**config.mk**
```make
export PLATFORM = asap7
export DESIGN_NAME = store_buffer
export DESIGN_NICKNAME = d
export VERILOG_FILES = /design/src/rtl/sb_pkg.sv /design/src/rtl/sb_match.sv /design/src/rtl/store_buffer.sv
export SDC_FILE = /design/constraint.sdc
export NUM_CORES = 1
export LEC_CHECK = 0
export BUFFER_PORTS_ARGS = -buffer_cell BUFx4_ASAP7_75t_R
export CAP_MARGIN = 20
export CORE_MARGIN = 2.5
export CORE_UTILIZATION = 30
export CORNER = TC
export CTS_CLUSTER_SIZE = 16
export DETAILED_ROUTE_END_ITERATION = 6
export PLACE_DENSITY = 0.47
export SYNTH_ARGS = -nofsm -noshare
export SYNTH_HDL_FRONTEND = slang
export SYNTH_SLANG_ARGS = --single-unit
```
**constraint.sdc**
```tcl
# times in ps, capacitances in fF
create_clock -name clk -period 1492 [get_ports clk]
set_input_delay 298.4 -clock clk [delete_from_list [all_inputs] [get_ports clk]]
set_output_delay 298.4 -clock clk [all_outputs]
set_load 5 [all_outputs]
```
**src/rtl/sb_pkg.sv**
```systemverilog
// rtl/sb_pkg.sv - shared types, defaults and helpers for the store buffer
package sb_pkg;

    localparam int SB_XLEN    = 32;
    localparam int SB_DEPTH   = 4;
    localparam int SB_WADDR_W = SB_XLEN - 2;

    // One buffered store: word address only, byte offset is always zero
    typedef struct packed {
        logic                  valid;
        logic [SB_WADDR_W-1:0] waddr;
        logic [31:0]           data;
    } sb_entry_t;

    // Ceiling log2 usable in constant expressions
    function automatic int clog2(input int value);
        int r;
        r = 0;
        while ((1 << r) < value) begin
            r = r + 1;
        end
        return r;
    endfunction

endpackage

```
**src/rtl/sb_match.sv**
```systemverilog
// rtl/sb_match.sv - one-hot word-address compare across all buffer entries
module sb_match
    import sb_pkg::*;
#(
    parameter int DEPTH = SB_DEPTH,
    localparam int IW   = clog2(DEPTH)
) (
    input  sb_entry_t             entries [DEPTH],
    input  logic [SB_WADDR_W-1:0] waddr,
    output logic                  hit,
    output logic [IW-1:0]         index,
    output logic [31:0]           data
);

    logic [DEPTH-1:0] match;

    // Coalescing guarantees at most one match, so OR-combining is a clean mux
    always_comb begin
        match = '0;
        index = '0;
        data  = '0;
        for (int i = 0; i < DEPTH; i++) begin
            match[i] = entries[i].valid && (entries[i].waddr == waddr);
            if (match[i]) begin
                index = index | IW'(i);
                data  = data | entries[i].data;
            end
        end
        hit = |match;
    end

endmodule

```
**src/rtl/store_buffer.sv**
```systemverilog
// rtl/store_buffer.sv - coalescing word store buffer in front of data_mem
module store_buffer
    import sb_pkg::*;
#(
    parameter int XLEN  = SB_XLEN,
    parameter int DEPTH = SB_DEPTH,
    localparam int PW   = clog2(DEPTH),
    localparam int CW   = PW + 1
) (
    input  logic            clk,
    input  logic            rst_n,
    input  logic            st_valid,
    input  logic [XLEN-1:0] st_addr,
    input  logic [31:0]     st_wdata,
    output logic            st_stall,
    input  logic            ld_valid,
    input  logic [XLEN-1:0] ld_addr,
    output logic [31:0]     ld_rdata,
    output logic            ld_stall,
    output logic            mem_read,
    output logic            mem_write,
    output logic [XLEN-1:0] mem_addr,
    output logic [31:0]     mem_wdata,
    input  logic [31:0]     mem_rdata,
    output logic            empty,
    output logic [CW-1:0]   count
);

    sb_entry_t       entries [DEPTH];
    logic [PW-1:0]   head;
    logic [PW-1:0]   tail;
    logic [CW-1:0]   cnt;

    logic            full;
    logic            drain;
    logic            ld_hit;
    logic [PW-1:0]   ld_idx_unused;
    logic [31:0]     ld_fwd;
    logic            st_hit;
    logic [PW-1:0]   st_idx;
    logic [31:0]     st_data_unused;
    logic            coalesce;
    logic            push;
    logic [1:0]      addr_lsb_unused;

    assign addr_lsb_unused = st_addr[1:0] | ld_addr[1:0];

    sb_match #(.DEPTH(DEPTH)) u_ld_match (
        .entries (entries),
        .waddr   (ld_addr[XLEN-1:2]),
        .hit     (ld_hit),
        .index   (ld_idx_unused),
        .data    (ld_fwd)
    );

    sb_match #(.DEPTH(DEPTH)) u_st_match (
        .entries (entries),
        .waddr   (st_addr[XLEN-1:2]),
        .hit     (st_hit),
        .index   (st_idx),
        .data    (st_data_unused)
    );

    // Drain arbitration: retire in idle slots, or force a retire when full so loads never starve
    always_comb begin
        full     = (cnt == CW'(DEPTH));
        drain    = (cnt != '0) && (!ld_valid || full);
        ld_stall = ld_valid && full;
        mem_read = ld_valid && !full;
        // An entry leaving this cycle cannot absorb the store; it must follow it in order
        coalesce = st_valid && st_hit && !(drain && (st_idx == head));
        push     = st_valid && !coalesce && (!full || drain);
        st_stall = st_valid && !coalesce && !push;
        empty    = (cnt == '0);
        count    = cnt;
    end

    // data_mem port and load data muxing; address is zero when idle
    always_comb begin
        mem_write = drain;
        mem_addr  = '0;
        mem_wdata = '0;
        ld_rdata  = '0;
        if (drain) begin
            mem_addr  = {entries[head].waddr, 2'b00};
            mem_wdata = entries[head].data;
        end else if (mem_read) begin
            mem_addr  = ld_addr;
        end
        if (ld_valid) begin
            ld_rdata = ld_hit ? ld_fwd : mem_rdata;
        end
    end

    // Entry storage, FIFO pointers and occupancy
    always_ff @(posedge clk or negedge rst_n) begin
        if (!rst_n) begin
            for (int i = 0; i < DEPTH; i++) begin
                entries[i] <= '0;
            end
            head <= '0;
            tail <= '0;
            cnt  <= '0;
        end else begin
            if (coalesce) begin
                entries[st_idx].data <= st_wdata;
            end
            if (drain) begin
                entries[head].valid <= 1'b0;
                head <= head + 1'b1;
            end
            // Push after pop so a full-buffer push into the freed head slot wins
            if (push) begin
                entries[tail] <= '{valid: 1'b1, waddr: st_addr[XLEN-1:2], data: st_wdata};
                tail <= tail + 1'b1;
            end
            cnt <= cnt + CW'(push) - CW'(drain);
        end
    end

endmodule

```
# Word-level counts from Yosys, hierarchy flattened
# Cells that the tools add are included.
[classes] addsub=4 n_lt_le_gt_ge=6 n_eq_ne=10 mux=27 n_bitwise=6 reduce_logical=31
[op_table] op="$bwmux 252" count=3
[op_table] op="$mux 252" count=3
[op_table] op="$demux 63 s2" count=3
[op_table] op="$mux 32" count=10
[op_table] op="$eq 30x30->1" count=8
[op_table] op="$bmux 63 s2" count=1
[op_table] op="$mux 63" count=2
[op_table] op="$mux 62" count=2
[op_table] op="$or 32x32->32" count=3
[op_table] op="$logic_and 1x1->1" count=20
[op_table] op="$ge 3x3->1 const B" count=3
[op_table] op="$lt 3x1->1 const B" count=3
[op_table] op="$not 2->3" count=3
[op_table] op="$reduce_or 4->1" count=2
[op_table] op="$logic_not 1->1" count=5
[op_table] op="$add 2x1->2 const B" count=2
[op_table] op="$mux 2" count=2
[op_table] op="$add 3x1->3" count=1
[op_table] op="$eq 3x3->1 const B" count=1
[op_table] op="$logic_not 3->1" count=1
[op_table] op="$reduce_bool 3->1" count=1
[op_table] op="$sub 3x1->3" count=1
[op_table] op="$eq 2x2->1" count=1
[op_table] op="$logic_or 1x1->1" count=2
[op_table] op="$mux 1" count=1
[totals] ff_bits=259 input_bits=132 out_inout_bits=104 wordCells=99

# Logic depth before layout (Yosys ltp)
[depth] depth_word=16 mapped_depth=16 depth_no_buf=13

# Hierarchy
# A second synthesis with hierarchy kept.
[unflattened] cells_unflattened=2461 area_unflattened_um2=309.898
[modules_own_cells] mod="store_buffer" n_inst=1 cells_each=1653 area_per_inst_um2=220.318
[modules_own_cells] mod="sb_match" n_inst=2 cells_each=404 area_per_inst_um2=44.790

# Worst setup path before layout
# Ideal clock, no wire load.
[synth_path] path_type="input-to-output" start="in ld_addr[20]" end="out ld_rdata[14]" arrival_time_ps=642.6 setup_slack_ps=551.0 cell_stages=12 n_path_buf=2 path_cell_list="BUFx2 OAI22x1 AO221x1 OR3x1 OR4x1 OR4x1 OR4x1 BUFx2 OA22x2 NAND2x1 AO21x1 AND2x2"
[synth_between] elab_chain_cells=11 word_cells_on_any_way=18 classes_between="eq/ne: 4; mux: 6; bitwise: 3; reduce/logical: 5"
[synth_rtl] element="start: declaration" line="store_buffer.sv:17" rtl="input logic [XLEN-1:0] ld_addr,"
[synth_rtl] element="$eq 30x30->1" line="sb_match.sv:23" rtl="match[i] = entries[i].valid && (entries[i].waddr == waddr);"
[synth_rtl] element="$logic_and 1x1->1" line="sb_match.sv:23"
[synth_rtl] element="$mux 32" line="sb_match.sv:24" rtl="if (match[i]) begin"
[synth_rtl] element="$or 32x32->32" line="sb_match.sv:26" rtl="data = data | entries[i].data;"
[synth_rtl] element="$mux 32" line="sb_match.sv:24"
[synth_rtl] element="$or 32x32->32" line="sb_match.sv:26"
[synth_rtl] element="$mux 32" line="sb_match.sv:24"
[synth_rtl] element="$or 32x32->32" line="sb_match.sv:26"
[synth_rtl] element="$mux 32" line="sb_match.sv:24"
[synth_rtl] element="$mux 32 (*)" line="store_buffer.sv:91" rtl="ld_rdata = ld_hit ? ld_fwd : mem_rdata;"
[synth_rtl] element="$mux 32 (*)" line="store_buffer.sv:90" rtl="if (ld_valid) begin"
[synth_rtl] element="end: declaration" line="store_buffer.sv:18" rtl="output logic [31:0] ld_rdata,"
# Every way passes the cells marked *; elsewhere a longest branch is shown, timed or not.

# Worst setup path in the final report
[layout_path] start="in ld_addr[20]" end="out ld_rdata[25]"
# Same word-level chain as after synthesis.

==> results_dict.tcl <==
set metrics [dict create \
    outcome "finished clean" \
    n_antenna_cell 0 \
    crit_family "simple AND/OR/NAND/NOR gates" \
    synth.distinct_cells 45 \
    cts-resized-gates 0 \
    peakVddDrop_v 0.00140 \
    grt.total_usage_pct 9.84 \
    cp_common_cell "OR4x1" \
    synth_largest_area_cell "DFFASRHQNx1" \
    grt_overflow 0 \
    ys_seq_area_share_pct 32.8 \
    worstPathMaxFanout 33 \
    worstPathCellList "BUFx4 > OAI22x1 > AO221x1 > OR3x1 > OR4x1 > OR4x1 > OR4x1 > BUFx3 > AND4x1 > BUFx3 > AO21x1 > AND2x2 > BUFx4" \
    max_freq_mhz 893 \
    cap_violations 0 \
    leakage_nw 227 \
    dp_hpwl_mm 7.84 \
    fillers 4773 \
    holdBufCountCts 0 \
    netlist_top_cells_count "AO21x1 (272), DFFASRHQNx1 (259), INVx1 (231)" \
    tightest_slew_ps 292 \
    max_slew_margin_pct 8.78 \
    yosysWarnings 1 \
    fin_nets 2719 \
    critPathMaxStageDelay_ps 54 \
    setup_viol_count_final 0 \
    area_delta_synth_final_pct 11.2 \
    grt_pass1_vias 21300 \
    synth_ff_type "DFFASRHQNx1" \
    synth_most_common_cell "AO21x1" \
    port_buffers 232 \
    yosys-top-cells-area "DFFASRHQNx1 (33%), AO21x1 (7.9%), XNOR2x2 (6.3%), NAND2x1 (5.3%), OAI22x1 (4.6%)" \
    dpl_cell_area_um2 326 \
    rsz0062_at_grt "false" \
    cp.required_ps 1194 \
    htree_levels 1 \
    hold_viol 0 \
    firstDrtPassIters 4 \
    synth_top_area_share_pct 32.8 \
    path_buf_inv 4 \
    clk_latency_ps 96 \
    endpoint_kind "primary output" \
    synth.avg_cell_area_um2 0.132 \
    ant_nets 0 \
    finalInstanceArea_um2 333 \
    grt_pass1_wl_mm 15.7 \
    cts_tree "done" \
    drt_wl_total_mm 11.6 \
    clockRootBuffer "BUFx8" \
    core_area_um2 988 \
    ioPinCount 236 \
    cp.arrival_ps 822 \
    finClkSkew_ps 10.5 \
    rows 116 \
    die_area_um2 1340 \
    drv_slew 0 \
    die_x_um 36.6 \
    clk_pin_slew_ps 14 \
    m4WireLength_mm 1.28 \
    m3_wirelength_mm 5.49 \
    path_class "primary input to primary output" \
    hp-class "register to register" \
    drc 0 \
    grt_start_max_net_pins 98 \
    post-route-util_pct 33.7 \
    min_period_ps 1120 \
    cts-buffers-inserted 20 \
    r2r_setup_slack_ps 687 \
    wl_m2_mm 4.34 \
    drive_above_1_share_pct 30.3 \
    cts.path.max_buffers 3 \
    first_iter_violations 619 \
    cts_setup_buffers 0 \
    dieHeight_um 36.6 \
    syn_area_um2 299 \
    start_util_pct 30.3 \
    power_density_nw_per_um2 4760 \
    vias 24900 \
    place_congestion 0.617 \
    synthArstFlopShare_pct 100 \
    crit_path_start_kind "primary input" \
    via_per_inst 8.67 \
    fin_crit_sh_pct 75.1 \
    ys_ff_latch 259 \
    post_drt_wl_per_cell_um 4.02 \
    syn_inst 2274 \
    clock-sinks 259 \
    fin_setup_tns_ps 0 \
    cpMaxStageDelayCell "AND4x1" \
]
[flip-flops by register name (all words and copies together) (netlist names)]
| name | cells |
|---|---|
| count | 3 |
| entries | 252 |
| head | 2 |
| tail | 2 |
[cell type report]
type | count | area (µm²) | share of cell area [%]
Multi-Input combinational cell | 1556 | 172 | 51.6
Tie cell | 260 | 11.4 | 3.41
Clock buffer | 21 | 6.05 | 1.82
Sequential cell | 259 | 98.2 | 29.5
Timing Repair Buffer | 258 | 26.1 | 7.85
Tap cell | 291 | 8.49 | 2.55
Inverter | 231 | 10.1 | 3.04
Clock inverter | 3 | 0.773 | 0.232
[placed cells by master (no fill, tap or decap), types with 9 or more instances in the layout]
master,netlist,routed
OR4x1,68,68
OAI21x1,10,10
NAND2x1,181,181
INVx1,231,229
OA21x2,38,38
OA211x2,100,100
AO21x2,30,30
AO22x2,9,9
OA22x2,66,66
DFFASRHQNx1,259,259
BUFx4,0,231
OR5x1,23,23
XNOR2x1,10,10
BUFx16f,0,17
NOR2x1,150,150
OR2x2,15,15
OAI22x1,94,94
AND4x1,20,20
AND3x1,73,73
AO22x1,97,97
XOR2x2,33,33
BUFx3,44,24
OR3x1,15,15
TIEHIx1,1,259
AO21x1,272,272
XNOR2x2,117,117
AND2x2,82,82
AO221x1,18,18
[logic make-up after synthesis]
group	after synthesis	synth area share [%]
simple gates	646	20.0
flops	259	32.8
xor+xnor	160	8.62
fa+ha+maj	1	0.0682
compound gates	749	28.7
other cells	2	0.0292
buf+inv	457	9.79
[through the flow]
stage | hold WS [ps] | setup WS [ps] | power, W | instances
global placement | 74.6 | 384 | 0.00140 | 2855
CTS | 75.2 | 378 | 0.00158 | 2879
finish | 76.0 | 372 | 0.00158 | 2879
floorplan | 60.3 | 551 | 0.00123 | 2532
global route | 77.4 | 364 | 0.00164 | 2879
detailed placement | 75.6 | 379 | 0.00141 | 2855
[routing by layer]
metal / vias up / global-route usage, % / share of wire, %
M2: 14600 / 22.2 / 37
M6: 0 / 0 / 0.035
M1: 8250 / - / -
M5: 5 / 2.49 / 4.0
M4: 235 / 3.33 / 11
M7: - / 0 / 0
M3: 1898 / 19.8 / 47
[power breakdown]
group | switching (W) | internal, W | leakage, nW
Clock | 0.0000820 | 0.0000871 | 9.99
Combinational | 0.000450 | 0.000454 | 173
Sequential | 0.000165 | 0.000345 | 44.1
[final timing paths]
path	end	startpoint	depth (start not counted)
min in group asynchronous	entries[209]	rst_n	1
max in group asynchronous	entries[175]	rst_n	2
worst max register to register	entries[25]	entries[99]	11
worst min-delay path	entries[251]	entries[251]	1
worst max-delay path	ld_rdata[25]	ld_addr[20]	13
worst min register to register	entries[251]	entries[251]	1
No activity file was read; power rests on OpenSTA's default activity.
